<file path="config.mk">
export PLATFORM = ihp-sg13g2
export DESIGN_NAME = reg_dump_sequencer
export DESIGN_NICKNAME = d
export VERILOG_FILES = /design/src/rtl/reg_dump_pkg.sv /design/src/rtl/tx_watchdog.sv /design/src/rtl/reg_dump_sequencer.sv
export SDC_FILE = /design/constraint.sdc
export NUM_CORES = 1
export LEC_CHECK = 0
export ABC_AREA = 1
export BUFFER_PORTS_ARGS = -buffer_cell sg13g2_buf_1
export CAP_MARGIN = 20
export CORE_ASPECT_RATIO = 0.75
export CORE_MARGIN = 24
export CORE_UTILIZATION = 57
export CTS_BUF_LIST = sg13g2_buf_4 sg13g2_buf_8
export DETAILED_ROUTE_END_ITERATION = 10
export PLACE_DENSITY = 0.83
export SYNTH_ARGS = -nofsm -noshare
export SYNTH_HDL_FRONTEND = slang
export SYNTH_HIERARCHICAL = 1
export SYNTH_SLANG_ARGS = --single-unit
</file>
<file path="constraint.sdc">
create_clock -name clk -period 7.14 [get_ports clk]
set_clock_uncertainty 0.1 [all_clocks]
set_input_delay 1.071 -clock clk [delete_from_list [all_inputs] [get_ports clk]]
set_output_delay 1.071 -clock clk [all_outputs]
set_load 0.01 [all_outputs]
</file>
<file path="src/rtl/reg_dump_pkg.sv">
// Shared constants and state encoding for the pipeline register dump sequencer.
// Latency: n/a (definitions only).
// Backpressure: n/a (definitions only).
package reg_dump_pkg;

    typedef enum logic [2:0] {
        IDLE  = 3'd0,
        LOAD  = 3'd1,
        WAIT  = 3'd2,
        DONE  = 3'd3,
        ABORT = 3'd4
    } dump_state_t;

    localparam logic [7:0] HEADER_DEF    = 8'hA5;
    localparam int         PAYLOAD_BYTES = 36;
    localparam int         FRAME_BYTES   = 38;
    localparam int         IDX_W         = 6;

    // Frame byte index of the first (most significant) byte of each segment.
    localparam int OFF_ID_EX   = 1;
    localparam int OFF_EX_MEM  = 19;
    localparam int OFF_MEM_WB  = 23;
    localparam int OFF_WB_ID   = 29;
    localparam int OFF_CONTROL = 34;
    localparam int OFF_CSUM    = 37;

endpackage

</file>
<file path="src/rtl/tx_watchdog.sv">
// Per-byte watchdog: counts enabled cycles, flags the cycle the count reaches the limit.
// Latency: tc is combinational on the cycle the TIMEOUT_CYCLES-th enabled cycle is active.
// Backpressure: none; clr has priority over counting, counter saturates at the limit.
module tx_watchdog #(
    parameter int unsigned TIMEOUT_CYCLES = 100000
) (
    input  logic clk,
    input  logic rst_n,
    input  logic clr,
    input  logic en,
    output logic tc
);

    localparam int unsigned CNT_W = $clog2(TIMEOUT_CYCLES + 1);

    logic [CNT_W-1:0] count;

    assign tc = en && (count == CNT_W'(TIMEOUT_CYCLES - 1));

    // Count enabled cycles; hold at terminal count until cleared.
    always_ff @(posedge clk or negedge rst_n) begin
        if (!rst_n) begin
            count <= '0;
        end else if (clr) begin
            count <= '0;
        end else if (en && !tc) begin
            count <= count + CNT_W'(1);
        end
    end

endmodule

</file>
<file path="src/rtl/reg_dump_sequencer.sv">
// Streams a frozen snapshot of the pipeline registers to the UART TX as HEADER, payload, XOR checksum.
// Latency: first tx_start the cycle after the request is accepted; one byte per tx_start/txDone pair.
// Backpressure: waits on i_txDone per byte; aborts with o_error when the watchdog expires.
module reg_dump_sequencer
    import reg_dump_pkg::*;
#(
    parameter int          NB_DATA        = 8,
    parameter int          NB_ID_EX       = 144,
    parameter int          NB_EX_MEM      = 32,
    parameter int          NB_MEM_WB      = 48,
    parameter int          NB_WB_ID       = 40,
    parameter int          NB_CONTROL     = 24,
    parameter logic [7:0]  HEADER         = HEADER_DEF,
    parameter int unsigned TIMEOUT_CYCLES = 100000
) (
    input  logic                  clk,
    input  logic                  i_rst_n,
    input  logic                  i_dump_req,
    input  logic [NB_ID_EX-1:0]   i_segment_registers_ID_EX,
    input  logic [NB_EX_MEM-1:0]  i_segment_registers_EX_MEM,
    input  logic [NB_MEM_WB-1:0]  i_segment_registers_MEM_WB,
    input  logic [NB_WB_ID-1:0]   i_segment_registers_WB_ID,
    input  logic [NB_CONTROL-1:0] i_control_registers_ID_EX,
    input  logic                  i_txDone,
    output logic                  o_tx_start,
    output logic [NB_DATA-1:0]    o_data,
    output logic                  o_busy,
    output logic                  o_done,
    output logic                  o_error
);

    localparam int SNAP_W  = NB_ID_EX + NB_EX_MEM + NB_MEM_WB + NB_WB_ID + NB_CONTROL;
    localparam int PAYLOAD = SNAP_W / NB_DATA;
    localparam logic [IDX_W-1:0] LAST_IDX = IDX_W'(PAYLOAD + 1);

    logic                rst_meta;
    logic                rst_n;
    dump_state_t         state;
    dump_state_t         state_nxt;
    logic [IDX_W-1:0]    idx;
    logic [NB_DATA-1:0]  checksum;
    logic [SNAP_W-1:0]   snapshot;
    logic [NB_DATA-1:0]  pay_byte;
    logic [NB_DATA-1:0]  frame_byte;
    logic                wd_tc;

    // Reset asserts immediately, releases two clocks after i_rst_n rises.
    always_ff @(posedge clk or negedge i_rst_n) begin
        if (!i_rst_n) begin
            rst_meta <= 1'b0;
            rst_n    <= 1'b0;
        end else begin
            rst_meta <= 1'b1;
            rst_n    <= rst_meta;
        end
    end

    // State register.
    always_ff @(posedge clk or negedge rst_n) begin
        if (!rst_n) begin
            state <= IDLE;
        end else begin
            state <= state_nxt;
        end
    end

    // Next state; txDone is checked before the watchdog so a coincident txDone wins.
    always_comb begin
        state_nxt = state;
        case (state)
            IDLE:    if (i_dump_req) state_nxt = LOAD;
            LOAD:    state_nxt = WAIT;
            WAIT: begin
                if (i_txDone) begin
                    state_nxt = (idx == LAST_IDX) ? DONE : LOAD;
                end else if (wd_tc) begin
                    state_nxt = ABORT;
                end
            end
            DONE:    state_nxt = IDLE;
            ABORT:   state_nxt = IDLE;
            default: state_nxt = IDLE;
        endcase
    end

    // Snapshot capture, byte index advance and running checksum.
    always_ff @(posedge clk or negedge rst_n) begin
        if (!rst_n) begin
            snapshot <= '0;
            idx      <= '0;
            checksum <= '0;
        end else begin
            case (state)
                IDLE: begin
                    if (i_dump_req) begin
                        snapshot <= {i_segment_registers_ID_EX, i_segment_registers_EX_MEM,
                                     i_segment_registers_MEM_WB, i_segment_registers_WB_ID,
                                     i_control_registers_ID_EX};
                        idx      <= '0;
                        checksum <= '0;
                    end
                end
                LOAD: begin
                    if (idx != '0 && idx != LAST_IDX) begin
                        checksum <= checksum ^ pay_byte;
                    end
                end
                WAIT: begin
                    if (i_txDone && idx != LAST_IDX) begin
                        idx <= idx + IDX_W'(1);
                    end
                end
                default: idx <= '0;
            endcase
        end
    end

    // Payload byte mux: index 1 is the MSB byte of the snapshot.
    always_comb begin
        pay_byte = '0;
        for (int p = 1; p <= PAYLOAD; p++) begin
            if (idx == IDX_W'(p)) begin
                pay_byte = snapshot[SNAP_W - NB_DATA*p +: NB_DATA];
            end
        end
    end

    // Frame byte: header, payload or completed checksum.
    always_comb begin
        frame_byte = pay_byte;
        if (idx == '0) begin
            frame_byte = HEADER;
        end else if (idx == LAST_IDX) begin
            frame_byte = checksum;
        end
    end

    tx_watchdog #(
        .TIMEOUT_CYCLES (TIMEOUT_CYCLES)
    ) u_tx_watchdog (
        .clk   (clk),
        .rst_n (rst_n),
        .clr   (state == LOAD),
        .en    (state == WAIT),
        .tc    (wd_tc)
    );

    // Outputs decode from state so they drop as soon as reset asserts.
    assign o_tx_start = (state == LOAD);
    assign o_busy     = (state == LOAD) || (state == WAIT);
    assign o_done     = (state == DONE);
    assign o_error    = (state == ABORT);
    assign o_data     = o_busy ? frame_byte : '0;

endmodule

</file>
After elaboration in Yosys (flattened, before gate mapping)
Index checks and enable logic that the tools add are counted.
{ "totals": {"regBits": 324, "inputBits": 292, "out_inout_bits": 12, "wordCells": 125} }
{ "op_classes": {"addsub": 2, "n_eq_ne": 47, "mux": 52, "n_bitwise": 2, "n_reduce_logical": 15} }
{ "op_table": {"columns": ["cell", "n"], "rows": [
  ["$mux W8", 41],
  ["$eq A6 B5 Y1 const B", 16],
  ["$eq A6 B4 Y1 const B", 8],
  ["$eq A6 B6 Y1 const B", 6],
  ["$mux W17", 2],
  ["$eq A6 B3 Y1 const B", 4],
  ["$pmux W6 S3", 1],
  ["$add A17 B1 Y17 const B", 1],
  ["$eq A17 B17 Y1 const B", 1],
  ["$pmux W8 S2", 1],
  ["$eq A6 B2 Y1 const B", 2],
  ["$mux W6", 2],
  ["$mux W3", 3],
  ["$pmux W3 S3", 1],
  ["$xor A8 B8 Y8", 1],
  ["$add A6 B1 Y6 const B", 1],
  ["$eq A3 B2 Y1 const B", 2],
  ["$eq A6 B1 Y1 const B", 1],
  ["$logic_not A6 Y1", 1],
  ["$ne A6 B6 Y1 const B", 1],
  ["$reduce_and A3 Y1", 2],
  ["$reduce_bool A6 Y1", 1],
  ["$logic_and A1 B1 Y1", 4],
  ["$ne A2 B2 Y1 const B", 2],
  ["other kinds (11)", 13]
]} }

Depth between registers and ports, before layout
Gate-level depths: netlist (run 1).
{ "depth": {"ltp_word": 40, "ltp_mapped": 15, "ltp_nobuf": 13} }

Cells and area by module
The synthesis (run 1) kept the hierarchy.
{ "modules_own_cells": {"columns": ["mod", "instances", "cells_per_inst", "area_per_inst_um2", "seq_area_each_um2"], "rows": [
  ["reg_dump_sequencer", 1, 1401, 26965.5, 15039.6],
  ["tx_watchdog", 1, 122, 1736.4, 832.8]
]} }

Worst setup path after synthesis (run 1)
No wires, ideal clock.
{ "synth_timing": {"path_kind": "register -> output", "from": "register idx[4]", "to": "output port o_data[0]", "t_arrival_ns": 1.062, "required_ns": 5.969, "path_slack_ns": 4.907, "stages_incl_launch_ff": 12, "n_path_buf": 3, "path_cell_list": "dfrbpq_1 nor2_1 buf_4 buf_4 buf_4 nand3_1 nand2_1 nor2_1 nor2b_1 nand3_1 a21oi_1 a21oi_1"} }
{ "synth_between": {"elab_chain_cells": 40, "elab_cells_between_ends": 77, "cone_classes": "eq/ne: 37; mux: 39; reduce/logical: 1"} }
{ "synth_rtl": {"columns": ["item", "line", "text"], "rows": [
  ["start: declaration", "reg_dump_sequencer.sv:40", "logic [IDX_W-1:0] idx;"],
  ["start signal: assignment", "reg_dump_sequencer.sv:110", "idx <= idx + IDX_W'(1);"],
  ["$eq A6 B1 Y1", "reg_dump_sequencer.sv:122", "if (idx == IDX_W'(p)) begin"],
  ["$mux W8 (36 in series)", "reg_dump_sequencer.sv:122", null],
  ["$mux W8", "reg_dump_sequencer.sv:133", "end else if (idx == LAST_IDX) begin"],
  ["$mux W8 (*)", "reg_dump_sequencer.sv:131", "if (idx == '0) begin"],
  ["$mux W8 (*)", "reg_dump_sequencer.sv:153", "assign o_data = o_busy ? frame_byte : '0;"],
  ["end: declaration", "reg_dump_sequencer.sv:26", "output logic [NB_DATA-1:0] o_data,"]
]} }
Mark *: on every way between the ends. The rest lies on a longest branch, timed or not.

Final worst setup path (run 1)
{ "layout_timing": {"from": "register idx[5]", "to": "output port o_data[0]"} }
Same word-level chain as after synthesis.

==> out/results.txt, run 1 <==
outcome: finished clean
GRT Util Overall: 0.129
Mapped Cells: 1523
max_cap viols: 0
Total Power: 6.29 mW
CP Max Fanout: 8
Layout Nets: 2242
area delta synth->final: 13.2%
hold path startpoint: rst_meta$_DFF_PN0_
slew of the pin with the lowest slew margin: 710 ps
IO buf count: 303
first-pass GRT wire length: 108000 µm
RSZ-0062 raised after global routing: no
FF+latch count, synth: 324
Worst VDD drop: 2.38 mV
routed wl Metal4: 4260 µm
fraction of layout cells with a size suffix above 1: 0.0731
synthesized net count: 1815
Yosys cell types: 34
most frequent cells in the layout: buf_1 (444), dfrbpq_1 (324), mux2_1 (269)
R2R setup slack: 4880 ps
CTS Root Cell: buf_8
Period minus WS final: 3580 ps
Seq/Total Area, Yosys: 0.553
die width: 307 µm
die height: 242 µm
Metal2 Wirelength: 36100 µm
effective utilization at floorplan: 0.587
Ant. Diodes: 0
GPL Wtd Cong: 0.590
Hold/Removal Path Class: reg2reg
clk sinks: 324
Synth area leader: dfrbpq_1
vias in the first global route: 13362
total grt overflow: 0
via count: 12922
Critical Path AT: 2410 ps
crit path kind: reg2out
Metal3 routed WL: 34700 µm
crit path launch type: register
Yosys warning total: 4
syn_area_per_cell: 18.8 µm²
DP Wirelength: 62400 µm
core footprint: 48900 µm²
row cnt: 50
R2R depth: 9
final setup fails: 0
CP endpoint kind: output port
H-tree Lvls: 3
total negative slack: 0 ps
reg-to-reg startpoint: state[2]$_DFFE_PN0P_
Top FF cell, synth: dfrbpq_1
CTS clk-pin slew, worst paths: 30 ps
Top Ports: 304
Final Hold Violating Endpoints: 0
Max clock buf depth: 3
setup bufs post-CTS: 0
Slew Viols, Final: 0
relative slew slack: 0.717
worst hold path stage count: 0
CTS resizes: 0
Final Cell Area: 32500 µm²
Power Density: 194 nW/µm²
post-synth top area share: 0.553
Die ar.: 74400 µm²
routed wire length per instance: 38.6 µm
Post-Route WL: 75500 µm
initial detailed-routing violation count: 933
Num CTS Buffers: 50
WHS Endpoint: rst_n$_DFF_PN0_
clock latency on the worst-skew pair: 300 ps
Synth area leaders: dfrbpq_1 (55%), mux2_1 (17%), nand2_1 (6.3%), nand3_1 (5.2%), nor2_1 (3.4%)
CTS tree: built
CTS Hold Bufs: 0
commonest non-fill, non-tap cell in the layout: buf_1
Worst Path Required: 5970 ps
hold_ws: 97.5 ps
Synth Cell Area: 28700 µm²
Well Taps: 0
Tcrit/Tclk final: 0.502
ANT nets after route: 0
Leak: 1230 nW
r2r endpoint: snapshot[263]$_DFFE_PN0P_
TritonRoute pass-1 iters: 5
Setup crit start: idx[5]$_DFFE_PN0P_
antenna violations before repair: 0
DRC viols: 0
fmax: 279 MHz
placed cell area: 31100 µm²
max-fanout violation count: 0
vias per cell: 6.61
largest net degree at the start of global routing: 9
==> routing by layer <==
layer,vias up,share of wire,global-route usage
Metal5,-,0.0052,0.00134
Metal2,6082,0.48,0.302
Metal1,6256,-,-
Metal4,32,0.056,0.00717
Metal3,552,0.46,0.216
==> sequential cells by signal, summed over array words and instances (netlist names) <==
register	flops
checksum	8
rst_n	1
snapshot	288
u_tx_watchdog/count	17
state	3
idx	6
rst_meta	1
==> stage by stage <==
| step | util | cells | setup slack [ps] |
|---|---|---|---|
| after floorplan | - | 1523 | 1260 |
| after global placement | 0.637 | 1898 | 4020 |
| after detailed placement | 0.637 | 1898 | 3940 |
| after CTS | 0.664 | 1956 | 3600 |
| after global routing | 0.664 | 1956 | 3390 |
| final | 0.664 | 1956 | 3560 |
==> worst max-delay path, stage by stage, from the launching register on <==
cell and delay [ps]:
dfrbpq_1 190, inv_2 50, nand2_2 90, inv_4 60, buf_1 190, buf_1 190
buf_1 190, buf_1 180, nand3_1 80, nand2_1 60, nor2_1 70, nand2_1 60
nor2b_1 60, nand3_1 250, a21oi_1 160, a21oi_1 130, buf_1 120
==> cell type report <==
type	instances	area [µm²]
Fill cell	2327	16400
Sequential cell	324	15900
Multi-Input combinational cell	1070	11700
Timing Repair Buffer	444	3220
Clock buffer	57	1340
Inverter	59	372
Clock inverter	1	10.9
Tie cell	1	7.26
==> power by group <==
part           switching (mW)  total (mW)  internal [mW]
Combinational           0.534        1.25          0.714
Clock                   0.467        1.06          0.589
Sequential              0.382        3.99           3.61
==> cell usage after synthesis (2+ instances only) <==
cell        n
nor3_1     26
inv_1      45
buf_4      12
a21oi_1    60
o21ai_1    25
dfrbpq_1  324
nor2_2     37
mux2_1    269
nand2_1   249
inv_4       4
inv_2       9
and2_1      6
nor2b_1    43
nor2_1    133
buf_1      36
nor2b_2     3
buf_8       9
buf_2      11
nand4_1    10
nand2b_1    3
a22oi_1     4
nor3_2      3
nand2_2    26
nand3_1   165
nor4_1      2
==> cell families (layout without fill, tap and decap cells) <==
logic type | after synthesis | in the layout | synth area share
and+or+nand+nor | 709 | 709 | 0.206
buffers and inverters | 128 | 561 | 0.0406
AOI/OAI and AO/OA | 92 | 92 | 0.0298
other | 1 | 1 | 0.000253
DFF | 324 | 324 | 0.553
muxes | 269 | 269 | 0.170
==> worst max-delay path by stage <==
stage,end,slack [ps],depth (start not counted)
3_5_place_dp,o_data[0],3940,16
3_3_place_gp,o_data[0],4020,16
4_1_cts,o_data[0],3600,16
5_1_grt,o_data[0],3390,16
6_report,o_data[0],3560,16
2_1_floorplan,checksum[0]$_DFFE_PN0P_,1260,0
Power figures use the tool's default switching activity.
==> run 2, diff against run 1 <==
Clock period 7.14 ns to 3.3 ns, I/O delays scaled along.
==> run 2 against run 1 <==
Effect of this change: design area is 0.25% higher; via count is 2.3% higher; count of clock-buffer cells in the layout stayed put; utilization is 0.16 points higher; first-iteration DRC count is 24% higher; sequential share of layout area is 0.11 points lower; sequential power is 120% higher; hold slack worse by 0.92 ps; critical path depth is 5 lower; largest power group unchanged; register-to-register slack worse by 3700 ps.
==> out/results.txt, run 2 (same netlist as run 1, synthesis figures left out) <==
Final Hold Violating Endpoints: 0
slew of the pin with the lowest slew margin: 541 ps
GRT Util Overall: 0.130
final worst setup slack: 351 ps
Tcrit/Tclk final: 0.894
TritonRoute pass-1 iters: 6
crit path cell chain: nor2_1, buf_1, nand3_1, inv_1, a21oi_1, nand2_1, nor2_1, nand3_1, a21oi_1, a21oi_1, buf_1
H-tree Lvls: 3
CP max stage cell: nand3_1
CP endpoint kind: output port
antenna violations before repair: 0
Well Taps: 0
area delta synth->final: 13.5%
RSZ-0062 raised after global routing: no
Ant. Diodes: 0
die width: 307 µm
Worst Path Required: 2700 ps
Period minus WS final: 2950 ps
Worst VDD drop: 6.18 mV
CP Buf/Inv Count: 3
CTS tree: built
Slew Viols, Final: 0
CTS Hold Bufs: 0
Hold/Removal Path Class: reg2reg
Top Ports: 304
IO buf count: 303
Finished Layout Cells: 1966
max-fanout violation count: 0
max_cap viols: 0
Layout Nets: 2252
initial detailed-routing violation count: 1155
pre-CTS setup slack: 814 ps
core footprint: 48900 µm²
Power Density: 421 nW/µm²
CTS clk-pin slew, worst paths: 40 ps
Top reg by flops: snapshot
CP most frequent cell: a21oi_1
fraction of layout cells with a size suffix above 1: 0.0748
total grt overflow: 0
vias in the first global route: 13360
CTS Root Cell: buf_8
DP Wirelength: 62900 µm
via count: 13215
most frequent cells in the layout: buf_1 (451), dfrbpq_1 (323), mux2_1 (269)
Largest register FFs: 288
Total Power: 13.7 mW
die height: 242 µm
fmax: 339 MHz
Num CTS Buffers: 50
setup bufs post-CTS: 0
crit path launch type: register
CP top delay family: simple AND/OR/NAND/NOR gates
Final Cell Area: 32600 µm²
Placed Cells incl. Taps: 1908
Critical Path AT: 2350 ps
crit path kind: reg2out
vias per cell: 6.72
clk sinks: 324
row cnt: 50
Leak: 1230 nW
relative slew slack: 0.784
effective utilization at floorplan: 0.587
Max clock buf depth: 3
Post-Route WL: 76100 µm
R2R setup slack: 1190 ps
placed cell area: 31200 µm²
outcome: finished clean
total negative slack: 0 ps
CP Max Fanout: 8
Die ar.: 74400 µm²
Largest regs: snapshot: 288 flops, u_tx_watchdog/count: 17 flops, checksum: 8 flops
DRC viols: 0
final setup fails: 0
hold_ws: 96.5 ps
DR top layer: Metal5
routed wl Metal4: 4230 µm
first-pass GRT wire length: 108000 µm
fin util: 0.666
Metal2 Wirelength: 35900 µm
largest net degree at the start of global routing: 9
GPL Wtd Cong: 0.601
clock latency on the worst-skew pair: 300 ps
routed wire length per instance: 38.7 µm
CTS resizes: 0
Critical Path Max Stage Delay: 340 ps
Metal3 routed WL: 35700 µm
ANT nets after route: 0
commonest non-fill, non-tap cell in the layout: buf_1
==> run 2: cell count changes in the layout (fill, tap and decap cells not counted), sizes merged <==
cell,previous run,this run
buf,501,511
==> run 2: routing by layer <==
metal / vias up / global-route usage
Metal5: - / 0
Metal2: 6283 / 0.302
Metal1: 6296 / -
Metal4: 32 / 0.00440
Metal3: 604 / 0.223
==> run 2: layout make-up <==
type / count / area (µm²)
inverters: 59 / 372
clock inverters: 1 / 10.9
flip-flops and latches: 324 / 15900
repair buffers: 454 / 3300
multi-input cells: 1070 / 11700
clock buffers: 57 / 1340
tie cells: 1 / 7.26
fillers: 2313 / 16300
==> run 2: worst register-to-register path: cells and delay by family, from the launching register on <==
family / cells / stage delay, ps
buf+inv: 2 / 470
compound gates: 1 / 100
simple gates: 8 / 1100
flops: 1 / 210
==> run 2: worst paths after layout <==
kind | from | endpoint | depth (start not counted)
setup / recovery | idx[4]$_DFFE_PN0P_ | o_data[2] | 11
hold / removal | rst_meta$_DFF_PN0_ | rst_n$_DFF_PN0_ | 0
setup reg to reg | idx[4]$_DFFE_PN0P_ | checksum[2]$_DFFE_PN0P_ | 11
hold reg to reg | rst_meta$_DFF_PN0_ | rst_n$_DFF_PN0_ | 0
max in group asynchronous | rst_n$_DFF_PN0_ | snapshot[105]$_DFFE_PN0P_ | 5
min in group asynchronous | i_rst_n | rst_meta$_DFF_PN0_ | 1
==> run 2: power by group <==
part / switching, mW / internal, mW
combinational: 1.18 / 1.55
clock: 0.996 / 1.27
sequential: 0.909 / 7.80
